[config.mk]
export PLATFORM = ihp-sg13g2
export DESIGN_NAME = stream_burst_reader
export DESIGN_NICKNAME = d
export VERILOG_FILES = /design/src/rtl/stream_burst_reader_pkg.sv /design/src/rtl/stream_burst_reader.sv
export SDC_FILE = /design/constraint.sdc
export NUM_CORES = 1
export LEC_CHECK = 0
export ABC_AREA = 1
export BUFFER_PORTS_ARGS = -buffer_cell sg13g2_buf_2
export CAP_MARGIN = 15
export CORE_AREA = 30 30 93 96
export DETAILED_ROUTE_END_ITERATION = 16
export DIE_AREA = 0 0 123 126
export PLACE_DENSITY_LB_ADDON = 0.1
export SYNTH_ARGS = -nofsm -noshare
export SYNTH_HDL_FRONTEND = slang
export SYNTH_SLANG_ARGS = --single-unit
[constraint.sdc]
create_clock -name clk -period 1.2 [get_ports clk]
set_clock_uncertainty 0.2 [all_clocks]
set_input_delay 0.24 -clock clk [delete_from_list [all_inputs] [get_ports clk]]
set_output_delay 0.24 -clock clk [all_outputs]
set_load 0.1 [all_outputs]
[src/rtl/stream_burst_reader_pkg.sv]
// stream_burst_reader_pkg: shared FSM state type and width helper for the burst reader
package stream_burst_reader_pkg;

    typedef enum logic {
        S_IDLE  = 1'b0,
        S_BURST = 1'b1
    } burst_state_t;

    // Bits needed to hold the values 0..n inclusive.
    function automatic int bits_for(input int n);
        return $clog2(n + 1);
    endfunction

endpackage

[src/rtl/stream_burst_reader.sv]
// stream_burst_reader: releases FIFO read-side data only in whole, framed bursts
//
// Ports:
//   clk, rst    clock, synchronous active-high reset
//   din_*       FIFO read side: valid, ready (pop), data, used (occupancy)
//   dout_*      burst stream: valid, ready, data, last, len (held for the burst)
//
// Optional: define STREAM_BURST_READER_TIMEOUT_EN to flush a partial burst
// after Timeout idle cycles with a non-empty FIFO below BurstLen words.
module stream_burst_reader
    import stream_burst_reader_pkg::*;
#(
    parameter int Width    = 8,
    parameter int Depth    = 1024,
    parameter int BurstLen = 64,
    parameter int Timeout  = 4096,
    localparam int UsedBits = bits_for(Depth),
    localparam int LenBits  = bits_for(BurstLen)
) (
    input  logic                clk,
    input  logic                rst,
    input  logic                din_valid,
    output logic                din_ready,
    input  logic [Width-1:0]    din_data,
    input  logic [UsedBits-1:0] din_used,
    output logic                dout_valid,
    input  logic                dout_ready,
    output logic [Width-1:0]    dout_data,
    output logic                dout_last,
    output logic [LenBits-1:0]  dout_len
);

    localparam logic [UsedBits-1:0] FullUsed = UsedBits'(BurstLen);
    localparam logic [LenBits-1:0]  FullLen  = LenBits'(BurstLen);

    burst_state_t         state;
    logic [LenBits-1:0]   remain;
    logic                 in_burst;
    logic                 fire;

    // Pass-throughs are gated only by registered state, so the FIFO is
    // popped exactly when the downstream accepts a word.
    always_comb begin
        in_burst   = state == S_BURST;
        din_ready  = in_burst & dout_ready;
        dout_valid = in_burst & din_valid;
        dout_data  = din_data;
        dout_last  = in_burst & (remain == LenBits'(1));
        fire       = dout_valid & dout_ready;
    end

`ifdef STREAM_BURST_READER_TIMEOUT_EN
    localparam int                 CntBits = bits_for(Timeout);
    localparam logic [CntBits-1:0] CntMax  = CntBits'(Timeout - 1);

    logic [CntBits-1:0] idle_cnt;

    always_ff @(posedge clk) begin
        if (rst) begin
            state    <= S_IDLE;
            remain   <= '0;
            dout_len <= '0;
            idle_cnt <= '0;
        end else if (!in_burst) begin
            if (din_used >= FullUsed) begin
                state    <= S_BURST;
                remain   <= FullLen;
                dout_len <= FullLen;
                idle_cnt <= '0;
            end else if (din_used == '0) begin
                idle_cnt <= '0;
            end else if (idle_cnt == CntMax) begin
                // Partial flush: din_used < BurstLen here, so it fits LenBits.
                state    <= S_BURST;
                remain   <= din_used[LenBits-1:0];
                dout_len <= din_used[LenBits-1:0];
                idle_cnt <= '0;
            end else begin
                idle_cnt <= idle_cnt + CntBits'(1);
            end
        end else if (fire) begin
            remain <= remain - LenBits'(1);
            if (dout_last)
                state <= S_IDLE;
        end
    end
`else
    always_ff @(posedge clk) begin
        if (rst) begin
            state    <= S_IDLE;
            remain   <= '0;
            dout_len <= '0;
        end else if (!in_burst) begin
            if (din_used >= FullUsed) begin
                state    <= S_BURST;
                remain   <= FullLen;
                dout_len <= FullLen;
            end
        end else if (fire) begin
            remain <= remain - LenBits'(1);
            if (dout_last)
                state <= S_IDLE;
        end
    end
`endif

endmodule

==> results of run 1 <==
[report_power, final]
group,internal [mW],switching [mW]
clock network,0.0523,0.0712
registers,0.421,0.00691
logic,0.0427,0.101
[cell type report]
type | count | area [um2] | area share, %
flip-flops and latches | 9 | 446 | 33.5
repair buffers | 23 | 265 | 19.9
clock buffers | 3 | 27.2 | 2.04
multi-input cells | 47 | 430 | 32.3
tie cells | 15 | 109 | 8.17
inverters | 8 | 49.0 | 3.68
clock inverters | 1 | 5.44 | 0.409
[kinds of logic after synthesis]
group | after synthesis | synth area share, %
AOI/OAI and AO/OA | 12 | 11.2
buffers and inverters | 22 | 14.2
DFF | 9 | 43.2
other | 2 | 1.42
and+or+nand+nor | 35 | 29.9
[registers in the layout (all words and copies together) (netlist names)]
signal,cells
remain,7
in_burst,1
dout_len,1
[per-stage QoR]
stage,util (%),hold WS (ps)
after global placement,29.8,89.1
after floorplan,-,79.6
final,33.2,101
after detailed placement,29.8,95.4
after global routing,33.2,133
after CTS,32.9,113
[metal layers]
| layer | GRT usage (%) | vias up |
|---|---|---|
| Metal1 | - | 287 |
| Metal3 | 3.53 | 4 |
| Metal2 | 5.26 | 205 |
| Metal4 | 0 | 0 |
| Metal5 | 0 | - |
[repair_timing]
item,4_1_cts,5_1_grt
gates resized for setup,8,2
pin swaps,2,0
setup buffers,6,0
gates cloned,0,0
setup endpoints to repair,1,6
endpoints found under the hold margin,1,0
hold buffers,1,0
[worst register-to-register path, stage by stage (launching register included)]
cell and delay [ps]:
dfrbpq_2 220, buf_2 90, nand2_2 50, nor2b_2 80
nand3b_1 140, or2_1 140, a21oi_2 60
[how the worst min path moves through the flow]
stage           startpoint           to  slack [ps]  cells after the start
4_1_cts        dout_len[6]  dout_len[6]         110                      2
6_report       dout_len[6]  dout_len[6]         100                      2
3_5_place_dp   dout_len[6]  dout_len[6]         100                      2
5_1_grt        dout_len[6]  dout_len[6]         130                      2
2_1_floorplan    remain[6]    remain[6]          80                      2
3_3_place_gp   dout_len[6]  dout_len[6]          90                      2
[cell usage in the layout (no fill, tap or decap), drive strengths merged]
cell type and instances:
a21oi 9, buf 25, dfrbpq 9, dlygate4sd3 1, inv 9, nand2 9, nand2b 1, nand3 8
nand3b 2, nor2 10, nor2b 1, nor3 3, o21ai 3, or2 1, tiehi 9, tielo 6
==> metrics.txt, run 1 <==
status=complete, but fails checks; failing checks=setup timing; RSZ-0062 raised after global routing=true; vias per inst=4.68; R2R Setup Slk=around 100 ps; cell depth of the worst setup path=5; fillcell total=between 200 and 300; fin. max-slew vios=0; GPL Wtd Cong=0.527; Metal3 wire length=between 1000 and 1500 um; wl on Metal2=roughly 1100 um; Max-Cap Viols=0; 1st-iter DRT viols=29; clk slew on worst S/H paths=60 ps; critical path fanouts, max=2; crit path capture=dout_last; CTS tree=done; Synth Flop Type=dfrbpq_1; Max Fclk=~0.8 GHz; Worst VDD drop=0.00267 V; Die H=about 130 um; CP top delay family=simple AND/OR/NAND/NOR gates; wire per inst=roughly 21 um; Pwr Density=~520 nW/um2; reg2reg path depth=6; crit path launch=in_burst; die area=15,500 um2; Post-synth top cells=14 x buf_1, 9 x dfrbpq_1, 9 x nor2_1; Buf+Inv Stages, Crit Path=2; most frequent cell after synthesis=buf_1; worst-margin pin slew=between 200 and 250 ps; CP max stage cell=dfrbpq_2; I/O pin count=41; max incr delay on CP=220 ps; CP most frequent cell=nor2_2; Worst setup EP type=output pin; Synth Instances=80; final setup violation count=1; fin cells=roughly 110; GRT Overall Usage=about 2.1%; Pleak=171 nW; Yosys top cell area share=43.2%; vias in the first global route=550; Yosys top cell by area=dfrbpq_1; Post-Synthesis Cell Area=slightly above 1000 um2; worst rel slew slack=91.4%; share of post-route cells with drive strength above 1=around a quarter; clk root buf=buf_2; Setup Crit Path Kind=reg2out; tap cells=0; Pwr Total=between 600 and 700 uW; Worst Setup Slack, final=-46.4 ps; highest routed layer=Metal4; Hold Path Class=reg2reg; htree depth=1; area grow syn2layout=30.6%; Num CTS Buffers=3; Period minus WS final=1250 ps; post-synthesis sequential area ratio=about 43%; CP Cell Sequence=inv_4, nor2_2, nand3b_1, nor2_2, buf_16; #FFs+latches synth=9; DRC Markers=0; final instance area=between 1000 and 1500 um2; initial core utilization=25.4%; crit share post-route=104%; FP Rows=17; initial antenna violation count=0; DR pass1 iterations=3; Warnings, synthesis=1; vias post-DR=~500; RR Endpoint=remain[3]; Fin. Hold Viols=0; first-pass GRT wire length=approximately 3500 um; setup TNS=-46.4 ps; Die Width=around 120 um; clock latency on the worst-skew pair=160 ps; crit path DAT=about 800 ps; CTS sink cnt=9; DP Worst Slack=4.21 ps; ANT nets after route=0; Layout Nets=130; RR Startpoint=in_burst; WL final=2210 um; post-synth cell types=18; Area contributors post-synth=dfrbpq_1 43%, buf_1 10%, a21oi_1 7.1%; Worst Setup Start Kind=register; placed cell areas=~1200 um2; Metal4 WL=around 21 um; HPWL after DPL=about 1800 um; Core ar.=about 4000 um2; Crit path required time=approximately 760 ps; global route overflow=0; IO Port Bufs=12; largest net degree at the start of global routing=9; mean area per synthesized cell=12.7 um2; dpl cells=95; CTS max path bufs=2; pins over their fanout limit=0; Antenna diodes=0
Power figures use the tool's default switching activity.
==> inputs of run 2 (changes only) <==
--- a/config.mk
+++ b/config.mk
@@ -5,7 +5,7 @@
 export SDC_FILE = /design/constraint.sdc
 export NUM_CORES = 1
 export LEC_CHECK = 0
-export ABC_AREA = 1
+export ABC_AREA = 0
 export BUFFER_PORTS_ARGS = -buffer_cell sg13g2_buf_2
 export CAP_MARGIN = 15
 export CORE_AREA = 30 30 93 96
==> run 2 against run 1 <==
  * The flow still finishes with violations (setup timing)
  * Fmax shrank 8.7%
  * Combinational power is essentially flat
  * First-iteration DRC count shrank 38%
  * Worst hold slack gained 9.7 ps
  * Worst setup slack lost 120 ps
  * Critical endpoint unchanged
==> metrics.txt, run 2 <==
status=complete, but fails checks; failing checks=setup timing; crit path launch=remain[1]; Die Width=123 um (unchanged); I/O pin count=41 (unchanged); WL final=2260 um (+2.0%); Crit path required time=760 ps (about the same); Yosys top cell area share=42.6% (-0.68 points); worst-margin pin slew=215 ps (-0.0267 ps); R2R Setup Slk=10 ps (-90 ps); Post-synth top cells=15 x buf_1, 9 x dfrbpq_1, 6 x nand2_1; vias per inst=5.08 (+8.6%); first-pass GRT wire length=3510 um (+1.0%); FP Rows=17 (unchanged); max incr delay on CP=240 ps (+20 ps); global route overflow=0 (unchanged); tap cells=0 (unchanged); final setup violation count=1 (unchanged); crit share post-route=114% (+9.9 points); GPL Wtd Cong=0.512 (-2.8%); pins over their fanout limit=0 (unchanged); Fin. Hold Viols=0 (unchanged); Die H=126 um (unchanged); Buf+Inv Stages, Crit Path=2 (unchanged); IO Port Bufs=12 (unchanged); post-synth cell types=25 (+7); crit path DAT=930 ps (+120 ps); crit path capture=dout_last; DR pass1 iterations=2 (-1); cell depth of the worst setup path=4 (-1); critical path fanouts, max=2 (unchanged); area grow syn2layout=29.2%; vias in the first global route=574 (+4.4%); Pleak=170 nW (-0.40%); reg2reg path depth=5 (-1); clk root buf=buf_2; 1st-iter DRT viols=18 (-38%); die area=15,500 um2 (unchanged); Biggest register=remain; htree depth=1 (unchanged); worst rel slew slack=91.4% (about the same); commonest non-fill, non-tap cells in the layout=15 x buf_2, 9 x tiehi, 9 x buf_1; RSZ-0062 raised after global routing=true; hold buffer count at cts=0 (-1); Post-Synthesis Cell Area=1040 um2 (+1.6%); RR Startpoint=remain[3]; most frequent cell after synthesis=buf_1; Num CTS Buffers=3 (unchanged); CP top delay family=simple AND/OR/NAND/NOR gates; Layout Nets=122 (-6.2%); DP Worst Slack=13.5 ps (+9.29 ps); final instance area=1340 um2 (+0.55%); Area contributors post-synth=dfrbpq_1 43%, buf_1 11%, a221oi_1 4.2%; initial antenna violation count=0 (unchanged); Max-Cap Viols=0 (unchanged); wire per inst=23.0 um (+10%); Worst Setup Start Kind=register; HPWL after DPL=1860 um (+0.28%); Synth Flop Type=dfrbpq_1; Pwr Total=698 uW (+0.25%); Antenna diodes=0 (unchanged); share of post-route cells with drive strength above 1=26.5% (+0.12 points); Worst Setup Slack, final=-166 ps (-119 ps); CTS tree=done; Setup Crit Path Kind=reg2out; Clock power frac=18.0% (+0.2 points); mean area per synthesized cell=14.4 um2 (+13%); fillcell total=285 (+0.71%); Net Sw Frac=25.6% (-0.25 points); CTS sink cnt=9 (unchanged); Period minus WS final=1370 ps (+119 ps); CTS max path bufs=2 (unchanged); Worst VDD drop=0.00156 V (-41%); CP max stage cell=or4_1; Multi-input gate area=472 um2 (+9.7%); switching power=178 uW (-0.71%); #FFs+latches synth=9 (unchanged); Yosys top cell by area=dfrbpq_1; Worst setup EP type=output pin; CP Cell Sequence=or4_1, nor4_2, buf_2, buf_16; max reg flops=7 (unchanged); Synth Instances=72 (-10%); Comb pwr share=20.5% (-0.2 points); vias post-DR=498 (+0.40%); most common cell after layout, fill and taps aside=buf_2; Max Fclk=0.732 GHz (-8.7%); largest net degree at the start of global routing=9 (unchanged); DRC Markers=0 (unchanged); placed cell areas=1260 um2 (+5.2%); final core utilization=33.4% (+0.18 points); Int Power=519 uW (+0.58%); sequential share of power=61.5% (about the same); Pwr Density=521 nW/um2 (-0.30%); Hold Path Class=reg2reg; register area=448 um2 (+0.41%); Warnings, synthesis=1 (unchanged); ANT nets after route=0 (unchanged); Core ar.=4010 um2 (unchanged); fin. max-slew vios=0 (unchanged); clock latency on the worst-skew pair=170 ps (about the same); RR Endpoint=remain[6]; clk slew on worst S/H paths=60 ps (about the same); GRT Overall Usage=2.13% (-0.019 points); post-synthesis sequential area ratio=42.6% (-0.68 points); initial core utilization=25.8% (+0.41 points)
-- run 2: changes by cell type after synthesis, moves of 3 or more --
| cell | change |
|---|---|
| nand3_1 | -7 |
| inv_1 | -6 |
| a21oi_1 | -5 |
| nor2_1 | -5 |
| a221oi_1 | +3 |
| and2_1 | +3 |
| or4_1 | +3 |
-- run 2: area by class of cell --
cell class	instances	share of cell area, %
sequential	9	33.5
multi-input combinational	44	35.2
tie	15	8.13
inverter	2	0.813
clock inverter	1	0.407
clock buffer	3	2.03
timing repair buffer	24	19.9
-- run 2: how the worst min path moves through the flow --
stage,from,to,slack [ps],cells after the start
6_report,dout_len[6],dout_len[6],110,2
5_1_grt,dout_ready,remain[0],140,3
4_1_cts,dout_len[6],dout_len[6],120,2
3_5_place_dp,dout_len[6],dout_len[6],100,2
3_3_place_gp,dout_len[6],dout_len[6],100,2
2_1_floorplan,remain[4],remain[4],100,2
-- run 2: power by group through the flow --
stage          combinational [mW]  sequential [mW]  clock (mW)
5_1_grt                     0.154            0.429       0.140
3_5_place_dp                0.134            0.436           0
3_3_place_gp                0.134            0.436           0
2_1_floorplan               0.148            0.443           0
4_1_cts                     0.142            0.429       0.132
6_report                    0.143            0.429       0.126
-- run 2: metal layers --
layer | part of all wire, % | wire (um) | up-vias | GRT usage, %
Metal1 | - | - | 283 | -
Metal2 | 55 | 1250 | 215 | 5.14
Metal5 | 0 | 0 | - | 0
Metal4 | 0 | 0 | 0 | 0
Metal3 | 45 | 1010 | 0 | 3.56
-- run 2: repair_timing --
| action | CTS | global route |
|---|---|---|
| gates cloned | 0 | 0 |
| resized for setup | 7 | 1 |
| pin swaps | 2 | 3 |
| setup endpoints to repair | 3 | 4 |
| setup buffers | 2 | 1 |
-- run 2: cells by family (layout without fill, tap and decap cells) --
family | Yosys count | after routing | share of synthesized area, %
AO/OA/AOI/OAI | 11 | 11 | 11.6
XOR/XNOR | 1 | 1 | 1.40
buffers and inverters | 17 | 30 | 11.6
flip-flops | 9 | 9 | 42.6
other | 2 | 15 | 1.40
AND/OR/NAND/NOR | 32 | 32 | 31.5
-- run 2: through the flow --
step / TNS [ps] / hold slack (ps) / instances
3_5_place_dp: 0 / 99.5 / 92
4_1_cts: -211 / 119 / 98
6_report: -166 / 111 / 98
3_3_place_gp: -0.718 / 97.5 / 92
5_1_grt: -246 / 137 / 98
2_1_floorplan: -804 / 97.0 / 85
-- run 2: worst min-delay path: cells and delay by family (launching register included) --
family / cells / cell delay, ps
flops: 1 / 190
simple gates: 2 / 90
==> inputs of run 3 (changes only) <==
==> constraint.sdc (replaced) <==
create_clock -name clk -period 1.5 [get_ports clk]
set_clock_uncertainty 0.2 [all_clocks]
set_input_delay 0.3 -clock clk [delete_from_list [all_inputs] [get_ports clk]]
set_output_delay 0.3 -clock clk [all_outputs]
set_load 0.1 [all_outputs]
==> run 3 against run 2 <==
  * Die area unchanged
  * Sequential cell count unchanged
  * Via count down 5.0%
  * Worst hold slack worse by 7.6 ps
  * Critical path depth down 1
  * Largest power group unchanged
  * Critical endpoint unchanged
  * The flow now finishes without violations
  * Register-to-register slack better by 250 ps
  * Largest cell class unchanged
  * Power down 22%
  * Non-clock buffer count down 10
  * Sequential power down 20%
  * Sequential share of layout area up 3.4 points
  * Highest routed layer is now Metal4
  * Cell count down 10%
==> metrics.txt, run 3 (synthesis results as in run 2) <==
wire per inst=24.4 um (+6.0%); post-CTS setup buffers=0 (-2); RSZ-0062 raised after global routing=true; fin. max-slew vios=0 (unchanged); IO Port Bufs=12 (unchanged); Die H=126 um (unchanged); R2R Setup Slk=260 ps (+250 ps); HP Start=rst; RR Startpoint=in_burst; max reg flops=7 (unchanged); 1st-iter DRT viols=56 (+38); DR pass1 iterations=3 (+1); WL final=2150 um (-4.8%); GRT Overall Usage=2.06% (-0.064 points); clock latency on the worst-skew pair=160 ps (about the same); vias post-DR=473 (-5.0%); reg2reg path depth=5 (unchanged); Pleak=178 nW (+4.8%); vias per inst=5.38 (+5.8%); PostCTS Resize Cnt=1 (-6); hold buffer count at cts=0 (unchanged); crit path DAT=930 ps (about the same); ANT nets after route=0 (unchanged); die area=15,500 um2 (unchanged); first-pass GRT wire length=3370 um (-3.9%); Period minus WS final=1430 ps; Max Fclk=between 0.7 and 0.8 GHz; initial core utilization=25.8% (unchanged); clk slew on worst S/H paths=70 ps (about the same); htree depth=1 (unchanged); final setup violation count=0 (-1); initial antenna violation count=0 (unchanged); Worst VDD drop=0.00205 V (+31%); status=finished, final reports clean; worst rel slew slack=91.3% (-0.14 points); worst hold slack=103 ps (-7.58 ps); Layout Nets=112 (-8.2%); CTS max path bufs=2 (unchanged); Core ar.=4010 um2 (unchanged); largest net degree at the start of global routing=9 (unchanged); final core utilization=30.1% (-3.3 points); critical path fanouts, max=5 (+3); Max-Cap Viols=0 (unchanged); Num CTS Buffers=3 (unchanged); Die Width=123 um (unchanged); hold path cells=2 (unchanged); commonest non-fill, non-tap cells in the layout=14 x buf_2, 9 x tiehi, 7 x dfrbpq_1; worst-margin pin slew=218 ps (+3.47 ps); I/O pin count=41 (unchanged); CTS sink cnt=9 (unchanged); crit share post-route=between 90 and 100%; vias in the first global route=533 (-7.1%); global route overflow=0 (unchanged); Worst Setup Start Kind=register; Fin. Hold Viols=0 (unchanged); Antenna diodes=0 (unchanged); GPL Wtd Cong=0.511 (about the same); CTS tree=done; Worst setup EP type=output pin; Hold Path Class=in2reg; HPWL after DPL=1780 um (-3.9%); pins over their fanout limit=0 (unchanged); share of post-route cells with drive strength above 1=23.9% (-2.7 points); Biggest register=remain; end of the worst hold path=remain[4]; Setup Crit Path Kind=reg2out; Pwr Density=452 nW/um2 (-13%); Crit path required time=1000 ps (+240 ps); area grow syn2layout=16.5%; tap cells=0 (unchanged); clk root buf=buf_2; RR Endpoint=remain[5]; most common cell after layout, fill and taps aside=buf_2; DRC Markers=0 (unchanged); FP Rows=17 (unchanged)
run 3: report_power, final:
group          total [mW]  internal [mW]  switching [mW]
combinational       0.101         0.0272          0.0736
sequential          0.344          0.336         0.00802
clock               0.101         0.0419          0.0585
total               0.546          0.405           0.140
run 3: how the worst max path moves through the flow:
stage / depth (start not counted) / start / slack [ps] / end
finish: 3 / remain[2] / 70 / dout_last
global route: 3 / remain[3] / -0.2 / dout_last
CTS: 3 / remain[3] / 30 / dout_last
detailed placement: 3 / remain[3] / 190 / dout_last
global placement: 3 / remain[3] / 190 / dout_last
floorplan: 3 / remain[2] / -190 / in_burst
run 3: layer usage:
metal / GRT usage (%) / wire length, um
Metal2: 5.05 / 1170
Metal3: 3.40 / 966
Metal4: 0 / 11
Metal5: 0 / 0
run 3: final cells by class:
class,instances,area [um2]
Clock buffer,3,27.2
Clock inverter,1,5.44
Timing Repair Buffer,14,138
Fill cell,282,2800
Tie cell,15,109
Multi-Input combinational cell,44,472
Inverter,2,10.9
Sequential cell,9,445
run 3: critical path, stage by stage, from the launching register on:
cell and delay [ps]:
dfrbpq_2 210, or4_1 240, nor4_2 160, buf_8 160
run 3: per-stage QoR:
step,setup TNS [ps],worst slack (ps),power (mW),instance area [um2],instances
after detailed placement,0,193,0.449,1160,84
after floorplan,-264,-187,0.473,1140,85
after global placement,0,193,0.449,1160,84
after CTS,0,30.1,0.549,1200,88
after global routing,-0.202,-0.202,0.567,1210,88
final,0,74.9,0.546,1210,88
